--- src/rtl/tone_decoder.sv ---
// Tone decoder: synchronizes a square-wave input, measures half-periods,
// classifies them as tone A / tone B and reports timed tone segments.
//
// state     | meaning
// ST_SILENT | no recent input edges, waiting for a first edge
// ST_ARM    | edges seen, waiting for a classifiable half-period
// ST_CAND   | one A/B half-period seen, candidate recorded
// ST_LOCKED | two matching half-periods, tone committed
module tone_decoder #(
  parameter int P_HALF_A  = 125_000,
  parameter int P_HALF_B  = 50_000,
  parameter int P_TOL     = 2_000,
  parameter int P_SILENCE = 250_000,
  parameter int P_UNIT    = 12_500_000
) (
  input  logic       iCLK,
  input  logic       iRST_N,
  input  logic       iSOUND,
  output logic [1:0] oTONE,
  output logic       oLOCK,
  output logic       oEVT,
  output logic [1:0] oEVT_TONE,
  output logic [3:0] oEVT_DUR
);

  localparam logic [1:0]  TONE_SIL = 2'd0;
  localparam logic [1:0]  TONE_A   = 2'd1;
  localparam logic [1:0]  TONE_B   = 2'd2;
  localparam logic [1:0]  CLS_UNK  = 2'd0;

  localparam logic [21:0] LP_A_LO  = 22'(P_HALF_A - P_TOL);
  localparam logic [21:0] LP_A_HI  = 22'(P_HALF_A + P_TOL);
  localparam logic [21:0] LP_B_LO  = 22'(P_HALF_B - P_TOL);
  localparam logic [21:0] LP_B_HI  = 22'(P_HALF_B + P_TOL);
  localparam logic [20:0] LP_SIL   = 21'(P_SILENCE);
  localparam logic [23:0] LP_UMAX  = 24'(P_UNIT - 1);

  typedef enum logic [1:0] {
    ST_SILENT = 2'd0,
    ST_ARM    = 2'd1,
    ST_CAND   = 2'd2,
    ST_LOCKED = 2'd3
  } state_t;

  logic        r_sync1;
  logic        r_sync2;
  logic        r_sync3;
  logic        r_edge;
  logic [20:0] r_hcnt;
  state_t      r_state;
  state_t      w_state_nxt;
  logic [1:0]  r_cand;
  logic [1:0]  w_cand_nxt;
  logic [1:0]  r_tone;
  logic        r_evt;
  logic [1:0]  r_evt_tone;
  logic [3:0]  r_evt_dur;
  logic [23:0] r_presc;
  logic [3:0]  r_units;

  logic [21:0] w_hper;
  logic        w_is_a;
  logic        w_is_b;
  logic [1:0]  w_class;
  logic        w_timeout;
  logic        w_commit;
  logic [1:0]  w_commit_tone;
  logic        w_evt_fire;
  logic        w_presc_wrap;
  logic [3:0]  w_units_now;

  // r_sync3 holds the previous synchronized level; the strobe is registered
  always_ff @(posedge iCLK or negedge iRST_N) begin
    if (!iRST_N) begin
      r_sync1 <= 1'b0;
      r_sync2 <= 1'b0;
      r_sync3 <= 1'b0;
      r_edge  <= 1'b0;
    end else begin
      r_sync1 <= iSOUND;
      r_sync2 <= r_sync1;
      r_sync3 <= r_sync2;
      r_edge  <= r_sync2 ^ r_sync3;
    end
  end

  always_ff @(posedge iCLK or negedge iRST_N) begin
    if (!iRST_N) begin
      r_hcnt <= 21'd0;
    end else if (r_edge) begin
      r_hcnt <= 21'd0;
    end else if (r_hcnt != LP_SIL) begin
      r_hcnt <= r_hcnt + 21'd1;
    end
  end

  // The strobe cycle itself closes the half-period, hence the +1
  assign w_hper  = {1'b0, r_hcnt} + 22'd1;
  assign w_is_a  = (w_hper >= LP_A_LO) && (w_hper <= LP_A_HI);
  assign w_is_b  = (w_hper >= LP_B_LO) && (w_hper <= LP_B_HI);
  assign w_class = w_is_a ? TONE_A : (w_is_b ? TONE_B : CLS_UNK);

  assign w_timeout = (r_state != ST_SILENT) && (r_hcnt == LP_SIL);

  always_comb begin
    w_state_nxt   = r_state;
    w_cand_nxt    = r_cand;
    w_commit      = 1'b0;
    w_commit_tone = r_tone;
    if (w_timeout) begin
      w_state_nxt   = ST_SILENT;
      w_commit      = 1'b1;
      w_commit_tone = TONE_SIL;
    end else if (r_edge) begin
      case (r_state)
        ST_SILENT: begin
          w_state_nxt = ST_ARM;
        end
        ST_ARM: begin
          if (w_class != CLS_UNK) begin
            w_state_nxt = ST_CAND;
            w_cand_nxt  = w_class;
          end
        end
        ST_CAND: begin
          if (w_class == CLS_UNK) begin
            w_state_nxt = ST_ARM;
          end else if (w_class == r_cand) begin
            w_state_nxt   = ST_LOCKED;
            w_commit      = 1'b1;
            w_commit_tone = r_cand;
          end else begin
            w_cand_nxt = w_class;
          end
        end
        ST_LOCKED: begin
          if (w_class == CLS_UNK) begin
            w_state_nxt = ST_ARM;
          end else if (w_class != r_tone) begin
            w_state_nxt = ST_CAND;
            w_cand_nxt  = w_class;
          end
        end
        default: begin
          w_state_nxt = ST_SILENT;
        end
      endcase
    end
  end

  always_ff @(posedge iCLK or negedge iRST_N) begin
    if (!iRST_N) begin
      r_state <= ST_SILENT;
      r_cand  <= CLS_UNK;
    end else begin
      r_state <= w_state_nxt;
      r_cand  <= w_cand_nxt;
    end
  end

  // A wrap landing on the event cycle still counts toward the reported length
  assign w_presc_wrap = (r_presc == LP_UMAX);
  assign w_units_now  = (w_presc_wrap && (r_units != 4'd15)) ? r_units + 4'd1 : r_units;
  assign w_evt_fire   = w_commit && (w_commit_tone != r_tone);

  always_ff @(posedge iCLK or negedge iRST_N) begin
    if (!iRST_N) begin
      r_tone     <= TONE_SIL;
      r_evt      <= 1'b0;
      r_evt_tone <= TONE_SIL;
      r_evt_dur  <= 4'd0;
      r_presc    <= 24'd0;
      r_units    <= 4'd0;
    end else begin
      r_evt <= w_evt_fire;
      if (w_evt_fire) begin
        r_tone     <= w_commit_tone;
        r_evt_tone <= r_tone;
        r_evt_dur  <= w_units_now;
        r_presc    <= 24'd0;
        r_units    <= 4'd0;
      end else if (w_presc_wrap) begin
        r_presc <= 24'd0;
        r_units <= w_units_now;
      end else begin
        r_presc <= r_presc + 24'd1;
      end
    end
  end

  assign oTONE     = r_tone;
  assign oLOCK     = (r_state == ST_LOCKED);
  assign oEVT      = r_evt;
  assign oEVT_TONE = r_evt_tone;
  assign oEVT_DUR  = r_evt_dur;

endmodule

--- config.mk ---
export PLATFORM = asap7
export DESIGN_NAME = tone_decoder
export DESIGN_NICKNAME = d
export VERILOG_FILES = /design/src/rtl/tone_decoder.sv
export SDC_FILE = /design/constraint.sdc
export NUM_CORES = 1
export LEC_CHECK = 0
export ABC_AREA = 1
export BUFFER_PORTS_ARGS = -buffer_cell BUFx2_ASAP7_75t_R
export CAP_MARGIN = 10
export CORE_MARGIN = 1.5
export CORE_UTILIZATION = 45
export CORNER = TC
export DETAILED_ROUTE_END_ITERATION = 6
export PLACE_DENSITY = 0.68
export SYNTH_ARGS = -nofsm -noshare
export SYNTH_HDL_FRONTEND = slang
export SYNTH_SLANG_ARGS = --single-unit
--- constraint.sdc ---
# times in ps, capacitances in fF
create_clock -name iCLK -period 535 [get_ports iCLK]
set_clock_uncertainty 20 [all_clocks]
set_input_delay 53.5 -clock iCLK [delete_from_list [all_inputs] [get_ports iCLK]]
set_output_delay 53.5 -clock iCLK [all_outputs]
set_load 3 [all_outputs]
* Yosys cells after proc, flatten, opt, wreduce, memory -nomap -nowiden
Index checks and enable logic that the tools add are counted.
** Word-level totals
- Output and inout bits :: 10
- Logic and storage cells :: 89
- Input port bits :: 3
- Bits in registers :: 66
** Cells by class
- $add $sub $neg :: 4
- Multiplexer cells :: 33
- Bitwise gates (word level) :: 2
- $lt $le $gt $ge :: 4
- Equal/unequal tests :: 18
- Reduce and logical (&&, ||, !) cells :: 15
** Operators with widths (count)
- $mux W24 :: 2
- $mux W21 :: 2
- $mux W2 :: 19
- $add A24 B1 Y24 const B :: 1
- $eq A24 B24 Y1 const B :: 1
- $add A21 B1 Y22 const B :: 1
- $ge A22 B16 Y1 const B :: 1
- $ge A22 B17 Y1 const B :: 1
- $le A22 B16 Y1 const B :: 1
- $le A22 B17 Y1 const B :: 1
- $add A21 B1 Y21 const B :: 1
- $eq A21 B18 Y1 const B :: 1
- $ne A21 B18 Y1 const B :: 1
- $mux W4 :: 3
- $reduce_bool A2 Y1 :: 5
- $ne A2 B2 Y1 const B :: 4
- $ne A4 B4 Y1 const B :: 2
- $pmux W2 S4 :: 1
- $reduce_and A8 Y1 :: 1
- $pmux W2 S3 :: 1
- $logic_and A1 B1 Y1 :: 5
- $mux W1 :: 5
- $add A4 B1 Y4 const B :: 1
- $eq A2 B2 Y1 const B :: 2
- 11 further kinds :: 13

* Logic depth before layout (Yosys ltp)
Gate-level depths: netlist (run 1).
- Depth after elaboration :: 14
- Depth in mapped cells :: 22

* Least setup slack after synthesis (run 1)
OpenSTA, ideal clock, no wires.
- Path kind :: register -> register
- Start :: register r_hcnt[4]
- End :: register r_presc[23]
- Stages on the path, launching flop included :: 21
- Data arrival time :: 496.4 ps
- Required time :: 494.2 ps
- Clock period less this slack :: 537.2 ps
- Slack :: -2.2 ps
- Path buffers :: 0
- Cells stage by stage :: DFFASRHQNx1 > NOR2x2 > NAND2x2 > NOR2x2 > NAND2x2 > OAI21x1 > NAND2x2 > INVx2 > NAND2x1 > NOR2x1 > AOI21x1 > NOR2x2 > AOI21x1 > NOR3x1 > NAND2x2 > OAI21x1 > INVx2 > NOR2x2 > NOR2x2 > INVx6 > NOR2x2
** Between the ends
- Word-level cells in the longest chain between the ends :: 14
** Ends and longest elaborated chain
- start, declared :: line 49 : logic [20:0] r_hcnt;
- start signal, assigned :: line 93 : r_hcnt <= r_hcnt + 21'd1;
- $add A21 B1 Y22 :: line 98 : assign w_hper = {1'b0, r_hcnt} + 22'd1;
- $ge A22 B16 Y1 / $le A22 B16 Y1 (equally long branches) :: line 100 : assign w_is_b = (w_hper >= LP_B_LO) && (w_hper <= LP_B_HI);
- $logic_and A1 B1 Y1 :: line 100
- $mux W2 (2 in series) :: line 101 : assign w_class = w_is_a ? TONE_A : (w_is_b ? TONE_B : CLS_UNK);
- $eq A2 B2 Y1 :: line 128 : end else if (w_class == r_cand) begin
- $mux W2 :: line 128
- $mux W2 :: line 126 : if (w_class == CLS_UNK) begin
- $mux W2 :: line 115 : case (r_state)
- $mux W2 :: line 114 : end else if (r_edge) begin
- $mux W2 :: line 110 : if (w_timeout) begin
- $ne A2 B2 Y1 :: line 164 : assign w_evt_fire = w_commit && (w_commit_tone != r_tone);
- $logic_and A1 B1 Y1 (*) :: line 164
- net w_evt_fire :: line 68 : logic w_evt_fire;
- $mux W24 (*) :: line 176 : if (w_evt_fire) begin
- end signal, assigned :: line 186 : r_presc <= r_presc + 24'd1;
- end, declared :: line 58 : logic [23:0] r_presc;
Mark *: on every way through the listed nets, which the timed path passes. The rest lies on a longest branch.
A chain may end at the register's enable or synchronous reset.

* Worst setup path after layout (run 1)
- Start :: register r_hcnt[1]
- End :: register r_presc[11]
** Between the ends
- Word-level cells in the longest chain between the ends :: 14
** Ends and longest elaborated chain (line)
- $add A21 B1 Y22 :: 98
- $ge A22 B16 Y1 / $le A22 B16 Y1 (equally long branches) :: 100
- $logic_and A1 B1 Y1 :: 100
- $mux W2 (2 in series) :: 101
- $eq A2 B2 Y1 :: 128
- $mux W2 :: 128
- $mux W2 :: 126
- $mux W2 :: 115
- $mux W2 :: 114
- $mux W2 :: 110
- $ne A2 B2 Y1 :: 164
- $logic_and A1 B1 Y1 (*) :: 164
- $mux W24 (*) :: 176
Mark *: on every way between the ends. The rest lies on a longest branch, timed or not.

==> results.yml, run 1 <==
yosys:
  synth_top_area_cell: "DFFASRHQNx1"
  ys_top_cells_by_area: "DFFASRHQNx1 (35%), NOR2x1 (7.7%), NAND2x1 (7.3%)"
  synthArstFlopShare: 1.00
  yosysUniqueCellTypes: 34
  syn_area_per_cell_um2: 0.130
  synth_common_cells: "INVx1 (87), DFFASRHQNx1 (66), NOR2x1 (62), NAND2x1 (59), AND3x1 (44)"
  yosysWarningCount: 1
  ys_seq_elements: 66
  synth_ff_type: "DFFASRHQNx1"
  synthCells: 545
  synth.top_cell.area_share: 0.354
  synth_most_common_cell: "INVx1"
  ys_seq_area_frac: 0.354
  netlist_area_um2: 70.7
final_layout:
  drive_gt1_frac: 0.283
  finalNetCount: 690
  fill_cells: 793
  multiInputGateArea_um2: 40.5
  area.sequential_um2: 25.0
  diodes: 0
  syn2layout_area_growth_pct: 19.5
  final_cells: 782
place:
  dp.cells: 723
  io_buffers: 12
  dp_hpwl_um: 926
  place.gp.congestion: 0.572
worst_setup_path:
  crit_path_max_fanout: 8
  r2r_end: "r_presc[11]$_DFF_PN0_"
  critPathCaptureType: "flip-flop"
  r2r_cells: 18
  arrival_ps: 557
  path_class: "flip-flop to flip-flop"
  r2r-start: "r_hcnt[1]$_DFFE_PN0P_"
  rrSetupSlack_ps: 6
  worstSetupStartpointType: "flip-flop"
  cp.required_ps: 562
clock_network:
  cts_sinks: 66
  cts_inserted_buffers: 9
  cts-root-buf: "BUFx4"
  cts.clk_slew.worst_paths_ps: 23
  clock_path_buffers: 2
  tritoncts: "done"
  clkLatencyLatePin_ps: 65
  cts.htree.levels: 3
sta:
  whs_ps: 7.18
  tightest_slew_ps: 123
  slew_viol_final: 0
  slew_headroom: 0.615
  rsz0062_at_grt: "yes"
  period_needed_ps: 529
  fmax_mhz: 1890
  setup_viol: 0
  hold_violations: 0
  fin_crit_sh: 0.990
floorplanning:
  die_y_um: 15.5
  start_util: 0.466
  coreArea_um2: 152
  die_x_um: 15.5
  dieArea_um2: 241
  ios: 13
  rows: 45
routing:
  num_vias: 4990
  drc_errors: 0
  vias_per_cell: 6.38
  drt_iter0_markers: 84
  dr.pass1.iters: 4
  wl_per_cell_um: 1.63
  ant_nets: 0
  routed_wl_um: 1280
power:
  ir_drop_mv: 1.34
  powerDensity_nw_per_um2: 3020
  cellLeakagePower_uw: 0.0746
hold_path:
  hp-class: "input port to asynchronous set/reset pin"
job:
  maxCapViolCount: 0
global_route:
  gr-total-overflow: 0
  grt_use_total: 0.0644
  grt_pass1_vias: 4473
  grt_pass1_wl_um: 2040
  grt_max_degree: 43
run_status:
  status: "completed"
cell type report:
class                           instances  share of cell area
Inverter                               97              0.0539
Clock inverter                          4             0.00449
Multi-Input combinational cell        369               0.479
Sequential cell                        66               0.296
Clock buffer                           12              0.0178
Tap cell                               90              0.0311
Tie cell                               66              0.0342
Timing Repair Buffer                   78              0.0832
critical path, cell delays in order, from the launching register on:
cell         delay, ps
DFFASRHQNx1         71
NOR2x2              25
NAND2x2             22
NOR2x2              26
NAND2x2             33
NOR2x2              21
NAND2x2             19
NOR2x1              17
OAI21x1             24
INVx2               10
NAND2x1             15
OAI21x1             21
AOI21x1             22
NOR3x1              20
NAND2x2             28
AOI21x1             16
OAI21x1             34
BUFx10              37
AND3x1              25
worst max path at each step:
| stage | slack [ps] | from | end |
|---|---|---|---|
| 2_1_floorplan | -0.8 | r_hcnt[4]$_DFFE_PN0P_ | r_presc[23]$_DFF_PN0_ |
| 4_1_cts | 0.8 | r_hcnt[5]$_DFFE_PN0P_ | oEVT_TONE[0]$_DFFE_PN0P_ |
| 6_report | 6 | r_hcnt[1]$_DFFE_PN0P_ | r_presc[11]$_DFF_PN0_ |
| 3_3_place_gp | -4 | r_hcnt[0]$_DFFE_PN0P_ | oEVT_TONE[0]$_DFFE_PN0P_ |
| 5_1_grt | -12 | r_hcnt[1]$_DFFE_PN0P_ | r_presc[11]$_DFF_PN0_ |
| 3_5_place_dp | -8 | r_hcnt[4]$_DFFE_PN0P_ | oEVT_TONE[0]$_DFFE_PN0P_ |
repair_timing:
action | in CTS | in global routing
pin swaps | 5 | 39
endpoints found under the setup margin | 31 | 35
gates resized for setup | 0 | 19
cloned | 0 | 3
setup buffers | 5 | 29
hold buffers | 6 | 0
endpoints found under the hold margin | 25 | 0
state kept, by name, summed over array words and instances (netlist names), 2 cells and up:
signal	flops
r_cand	2
oEVT_DUR	4
oTONE	2
r_presc	24
r_hcnt	21
oEVT_TONE	2
r_state	2
r_units	4
cell usage in the layout (no fill, tap or decap), drive strengths merged, types with 2 or more instances in the layout:
cell type / n
AOI21: 25
AND5: 4
AND4: 6
XNOR2: 3
OAI21: 38
NAND2: 69
NAND3: 16
NOR2: 75
OR5: 3
INV: 101
BUF: 90
XOR2: 25
OR3: 4
OR4: 7
AO21: 13
OA21: 2
AND3: 44
NOR3: 7
TIEHI: 66
AND2: 26
DFFASRHQN: 66
power by group:
| part | leakage (uW) | total [uW] | switching [uW] | internal, uW |
|---|---|---|---|---|
| clock network | 0.00239 | 114 | 58.0 | 56.1 |
| logic | 0.0624 | 43.5 | 27.3 | 16.1 |
| registers | 0.00976 | 97.3 | 6.45 | 90.8 |
kinds of logic (layout without fill, tap and decap cells):
family	count (synthesis)	count (layout)	synth area share
AO/OA/AOI/OAI	79	79	0.125
AND/OR/NAND/NOR	262	262	0.378
other	1	66	0.000619
XOR/XNOR	28	28	0.0636
buffers and inverters	109	191	0.0786
flip-flops	66	66	0.354
metal layers:
layer,vias up,GRT usage,share of wire,wire [um]
M1,1943,-,-,-
M2,2788,0.137,0.38,482
M3,236,0.139,0.54,688
M4,23,0.0224,0.068,87
M5,0,0.0125,0.013,17
M6,0,0,0,0
M7,-,0,0,0
metrics by stage:
stage	area, um2	setup WS (ps)	total power, uW	utilization	TNS [ps]
after floorplan	73.5	-0.783	132	-	-1.12
after global placement	78.1	-4.26	140	0.515	-13.6
after detailed placement	78.1	-7.54	140	0.515	-65.7
after CTS	80.9	0.841	254	0.534	0
after global routing	84.5	-11.7	265	0.557	-263
final	84.5	5.51	255	0.557	0
Power figures use the tool's default switching activity.
==> inputs of run 2 (changes only) <==
--- a/config.mk
+++ b/config.mk
@@ -9,10 +9,11 @@
 export BUFFER_PORTS_ARGS = -buffer_cell BUFx2_ASAP7_75t_R
 export CAP_MARGIN = 10
 export CORE_MARGIN = 1.5
-export CORE_UTILIZATION = 45
+export CORE_UTILIZATION = 57
 export CORNER = TC
 export DETAILED_ROUTE_END_ITERATION = 6
-export PLACE_DENSITY = 0.68
+export PLACE_DENSITY = 0.82
+export SLEW_MARGIN = 20
 export SYNTH_ARGS = -nofsm -noshare
 export SYNTH_HDL_FRONTEND = slang
 export SYNTH_SLANG_ARGS = --single-unit
==> run 2 against run 1 <==
Net effect:
- hold slack improved by 0.34 ps
- critical path depth unchanged
- non-clock buffer count fell by 2
- count of clock-buffer cells in the layout unchanged
- flip-flop and latch count stayed put
- combinational power hardly changed
- sequential power about the same
- via count fell by 0.36%
- sequential share of layout area is 0.27 points higher
- global-route usage rose by 1.4 points
- die area down 17%
- highest routed layer unchanged
==> results.yml, run 2 (synthesis gave the netlist of run 1 again) <==
clock_network:
  cts_sinks: 66
  cts-root-buf: "BUFx4"
  cts.htree.levels: 3
  clock_path_buffers: 2
  tritoncts: "done"
  cts.clk_slew.worst_paths_ps: 23
  cts_inserted_buffers: 9
  clkLatencyLatePin_ps: 64
global_route:
  gr-total-overflow: 0
  grt_use_total: 0.0782
  grt_max_degree: 43
  grt_pass1_wl_um: 2060
  grt_pass1_vias: 4532
routing:
  drt-m2-wl_um: 448
  top_layer: "M5"
  wl_per_cell_um: 1.68
  drt_iter0_markers: 106
  num_vias: 4972
  ant_nets: 0
  m4WireLength_um: 114
  dr.pass1.iters: 4
  drc_errors: 0
  wl_m3_um: 701
  vias_per_cell: 6.46
  routed_wl_um: 1290
power:
  pwr-share-comb: 0.174
  clock_power_share: 0.437
  p_seq_frac: 0.389
  swShare: 0.367
  powerDensity_nw_per_um2: 2990
  switching_power_uw: 91.9
  p_int_uw: 159
  ir_drop_mv: 2.24
  cellLeakagePower_uw: 0.0737
worst_setup_path:
  crit_top_cell: "NAND2x2"
  rrSetupSlack_ps: 3
  cp_cell_sequence: "NOR2x2 -> NAND2x2 -> NOR2x2 -> NAND2x2 -> OAI21x1 -> NAND2x2 -> INVx2 -> NAND2x1 -> NOR2x1 -> AOI21x1 -> NOR2x2 -> AOI21x1 -> NOR3x1 -> NAND2x2 -> AOI21x1 -> OAI21x1 -> BUFx6f -> AND3x1"
  slowest_delay_ps: 70
  cp.required_ps: 560
  crit_path_max_fanout: 15
  worstSetupStartpointType: "flip-flop"
  r2r-start: "r_hcnt[0]$_DFFE_PN0P_"
  crit_start: "r_hcnt[0]$_DFFE_PN0P_"
  crit_buf_inv: 2
  endpoint: "r_presc[0]$_DFF_PN0_"
  arrival_ps: 558
  critPathCaptureType: "flip-flop"
  path_class: "flip-flop to flip-flop"
  cp.depth: 18
  cp_top_family: "simple AND/OR/NAND/NOR gates"
  crit_slowest_cell: "DFFASRHQNx1"
  r2r_cells: 18
  r2r_end: "r_presc[0]$_DFF_PN0_"
sta:
  fmax_mhz: 1880
  hold_violations: 0
  rsz0062_at_grt: "yes"
  tns_ps: 0
  fin_crit_sh: 0.995
  slew_headroom: 0.578
  post-route-worst-setup-slack_ps: 2.68
  period_needed_ps: 532
  slew_viol_final: 0
  whs_ps: 7.52
  setup_viol: 0
  tightest_slew_ps: 135
floorplanning:
  start_util: 0.591
  dieArea_um2: 200
  ios: 13
  rows: 40
  die_y_um: 14.1
  coreArea_um2: 120
  die_x_um: 14.1
final_layout:
  drive_gt1_frac: 0.275
  fin_area_um2: 83.7
  largest_register_ffs: 24
  fill_cells: 565
  area.sequential_um2: 25.0
  top_register: "r_presc"
  finalNetCount: 688
  syn2layout_area_growth_pct: 18.5
  multiInputGateArea_um2: 40.3
  final_common_cell: "INVx1"
  final_cell_mix: "INVx1 (86), DFFASRHQNx1 (66), TIEHIx1 (66)"
  top_regs: "r_presc: 24 flops, r_hcnt: 21 flops"
  final_cells: 770
  diodes: 0
run_status:
  status: "completed"
place:
  io_buffers: 12
  postPlaceCellArea_um2: 77.8
  dp_hpwl_um: 953
  dpl_worst_slack_ps: -6.64
  dp.cells: 713
  place.gp.congestion: 0.543
job:
  maxCapViolCount: 0
hold_path:
  hp-class: "input port to asynchronous set/reset pin"
==> run 2: power groups by stage <==
stage	Combinational [uW]	Clock, uW	Sequential, uW
2_1_floorplan	33.2	0	99.0
3_3_place_gp	39.9	0	100
3_5_place_dp	40.5	0	100
4_1_cts	41.9	110	97.3
5_1_grt	46.2	116	97.8
6_report	43.6	109	97.5
==> run 2: what timing repair did <==
item,4_1_cts,5_1_grt
pin swaps,3,21
setup endpoints to repair,30,35
hold buffers,5,1
setup buffers,5,27
resized for setup,1,15
cloned,0,3
hold endpoints to repair,25,1
==> run 2: worst min-delay path by stage <==
stage          slack (ps)                    to         startpoint  cells past startpoint
2_1_floorplan          12        oEVT$_DFF_PN0_             iRST_N                      0
3_3_place_gp           29     r_sync2$_DFF_PN0_  r_sync1$_DFF_PN0_                      1
3_5_place_dp           28     r_sync2$_DFF_PN0_  r_sync1$_DFF_PN0_                      1
4_1_cts               0.2     r_sync1$_DFF_PN0_             iSOUND                      3
5_1_grt                 6  oTONE[1]$_DFFE_PN0P_             iRST_N                      3
6_report                8  oTONE[1]$_DFFE_PN0P_             iRST_N                      3
==> run 2: worst register-to-register path, stage delays in order, from the launching register on <==
cell         delay (ps)
DFFASRHQNx1          70
NOR2x2               24
NAND2x2              26
NOR2x2               29
NAND2x2              32
OAI21x1              19
NAND2x2              22
INVx2                14
NAND2x1              16
NOR2x1               14
AOI21x1              24
NOR2x2               21
AOI21x1              21
NOR3x1               20
NAND2x2              28
AOI21x1              17
OAI21x1              31
BUFx6f               36
AND3x1               29
==> run 2: cell type report <==
cell class | instances | share of cell area
repair buffers | 76 | 0.0815
clock buffers | 12 | 0.0167
multi-input cells | 369 | 0.482
inverters | 97 | 0.0540
clock inverters | 4 | 0.00470
tie cells | 66 | 0.0345
flip-flops and latches | 66 | 0.299
well taps | 80 | 0.0279
==> run 2: per-layer routing <==
metal	GRT usage	vias up
M6	0	0
M7	0	-
M2	0.177	2747
M5	0.0220	0
M4	0.0132	30
M1	-	1938
M3	0.167	257
==> run 2: through the flow <==
stage	util	total power, uW
after global routing	0.700	260
after floorplan	-	132
final	0.700	251
after CTS	0.673	250
after global placement	0.650	140
after detailed placement	0.650	141
==> inputs of run 3 (changes only) <==
==> constraint.sdc (replaced) <==
# times in ps, capacitances in fF
create_clock -name iCLK -period 535 [get_ports iCLK]
set_clock_uncertainty 20 [all_clocks]
set_input_delay 80.25 -clock iCLK [delete_from_list [all_inputs] [get_ports iCLK]]
set_output_delay 80.25 -clock iCLK [all_outputs]
set_load 3 [all_outputs]
==> run 3 against run 2 <==
Net effect:
- critical path type unchanged
- flip-flop and latch count did not move
- first-iteration DRC count decreased by 8.5%
- clock power shrank 4%
- largest power group unchanged
- combinational power is 4.8% lower
- the flow now finishes with violations (negative setup slack)
- core utilization decreased by 0.65 points
- non-clock buffer count decreased by 14
==> results.yml, run 3 (synthesis gave the netlist of run 1 again) <==
clock_network:
  cts-root-buf: "BUFx4"
  cts.htree.levels: 3
  cts.clk_slew.worst_paths_ps: 28
  clock_path_buffers: 2
  cts_inserted_buffers: 9
  tritoncts: "done"
  clkLatencyLatePin_ps: 66
  cts_sinks: 66
worst_setup_path:
  rrSetupSlack_ps: -3
  r2r-start: "r_hcnt[1]$_DFFE_PN0P_"
  worstSetupStartpointType: "flip-flop"
  critPathCaptureType: "flip-flop"
  cp.required_ps: 561
  r2r_end: "r_presc[4]$_DFF_PN0_"
  arrival_ps: 564
  crit_path_max_fanout: 15
  r2r_cells: 18
  path_class: "flip-flop to flip-flop"
routing:
  ant_nets: 0
  routed_wl_um: 1280
  dr.pass1.iters: 4
  num_vias: 4904
  vias_per_cell: 6.49
  drt_iter0_markers: 97
  drc_errors: 0
  wl_per_cell_um: 1.69
sta:
  period_needed_ps: 538
  slew_headroom: 0.437
  tightest_slew_ps: 180
  fmax_mhz: 1860
  whs_ps: 8.01
  rsz0062_at_grt: "yes"
  fin_crit_sh: 1.01
  hold_violations: 0
  setup_viol: 6
  post-route-worst-setup-slack_ps: -2.93
  slew_viol_final: 0
run_status:
  status: "finished with violations"
  violations: "negative setup slack"
job:
  maxCapViolCount: 0
final_layout:
  top_regs: "r_presc: 24 flops, r_hcnt: 21 flops"
  final_cells: 756
  final_common_cell: "INVx1"
  largest_register_ffs: 24
  top_register: "r_presc"
  syn2layout_area_growth_pct: 17.4
  drive_gt1_frac: 0.260
  fin_area_um2: 82.9
  final_cell_mix: "INVx1 (85), DFFASRHQNx1 (66), TIEHIx1 (66)"
  finalNetCount: 674
  diodes: 0
global_route:
  gr-total-overflow: 0
  grt_pass1_vias: 4412
  grt_max_degree: 41
  grt_use_total: 0.0778
  grt_pass1_wl_um: 2040
hold_path:
  hp-class: "input port to flip-flop"
  hp-start: "iSOUND"
  hold_end: "r_sync1$_DFF_PN0_"
  whs_path_depth: 2
place:
  place.gp.congestion: 0.564
  dp.cells: 713
  postPlaceCellArea_um2: 77.8
  dp_hpwl_um: 938
  io_buffers: 12
  dpl_worst_slack_ps: -7.97
floorplanning:
  start_util: 0.591
  ios: 13
  rows: 40
  die_y_um: 14.1
  dieArea_um2: 200
  die_x_um: 14.1
  coreArea_um2: 120
power:
  cellLeakagePower_uw: 0.0717
  ir_drop_mv: 1.52
  powerDensity_nw_per_um2: 2940
-- run 3: changes by cell type in the layout (fill, tap and decap cells not counted), moves of 2 or more --
cell | before | now
BUFx6f | 3 | 6
BUFx10 | 4 | 2
BUFx2 | 19 | 13
BUFx3 | 52 | 41
INVx2 | 7 | 9
-- run 3: worst max-delay path by stage --
| stage | start | endpoint | slack [ps] | cells after the start |
|---|---|---|---|---|
| 3_3_place_gp | r_hcnt[1]$_DFFE_PN0P_ | r_presc[23]$_DFF_PN0_ | 2 | 20 |
| 5_1_grt | r_hcnt[1]$_DFFE_PN0P_ | r_presc[8]$_DFF_PN0_ | -22 | 18 |
| 2_1_floorplan | r_hcnt[4]$_DFFE_PN0P_ | r_presc[23]$_DFF_PN0_ | -0.8 | 20 |
| 4_1_cts | r_hcnt[5]$_DFFE_PN0P_ | oEVT_TONE[1]$_DFFE_PN0P_ | 0.3 | 21 |
| 6_report | r_hcnt[1]$_DFFE_PN0P_ | r_presc[4]$_DFF_PN0_ | -3 | 18 |
| 3_5_place_dp | r_hcnt[1]$_DFFE_PN0P_ | r_presc[23]$_DFF_PN0_ | -8 | 20 |
-- run 3: area by class of cell --
type                    instances  area (um2)
multi-input cells             369        40.3
fillers                       573        36.6
flip-flops and latches         66        25.0
repair buffers                 62        5.82
inverters                      97        4.52
tie cells                      66        2.89
well taps                      80        2.33
clock inverters                 7        1.17
clock buffers                   9       0.919
-- run 3: metal layers --
metal / global-route usage / wire, um / vias to the layer above
M7: 0 / 0 / -
M6: 0 / 0 / 0
M5: 0.0173 / 17 / 0
M4: 0.0134 / 115 / 22
M3: 0.167 / 683 / 285
M2: 0.178 / 465 / 2687
M1: - / - / 1910
-- run 3: through the flow --
step	total power, uW	TNS [ps]	utilization
after global routing	252	-615	0.694
final	244	-10.2	0.694
after global placement	140	0	0.651
after CTS	244	0	0.674
after detailed placement	141	-21.5	0.651
after floorplan	132	-1.12	-
-- run 3: where the power goes --
part           leakage, uW  internal [uW]  switching, uW  total (uW)
Combinational       0.0600           14.8           26.7        41.5
Clock              0.00201           38.9           66.3         105
Sequential         0.00976           90.7           6.61        97.3
Total               0.0717            144           99.5         244
-- run 3: what timing repair did --
item	CTS	global route
endpoints found under the setup margin	22	35
pin swaps	6	24
setup buffers	5	17
hold endpoints to repair	1	0
resized for setup	1	17
gates cloned	0	4
hold buffers	1	0
-- run 3: worst max-delay path, cell delays in order (launching register included) --
cell and delay [ps]:
DFFASRHQNx1 72, NOR2x2 26, NAND2x2 25, NOR2x2 29, NAND2x2 32, NOR2x2 20, NAND2x2 18, NOR2x1 18
OAI21x1 25, INVx2 12, NAND2x1 16, OAI21x1 20, AOI21x1 22, NOR3x1 21, NAND2x2 27, AOI21x1 18
OAI21x1 28, BUFx10 35, AND3x1 27
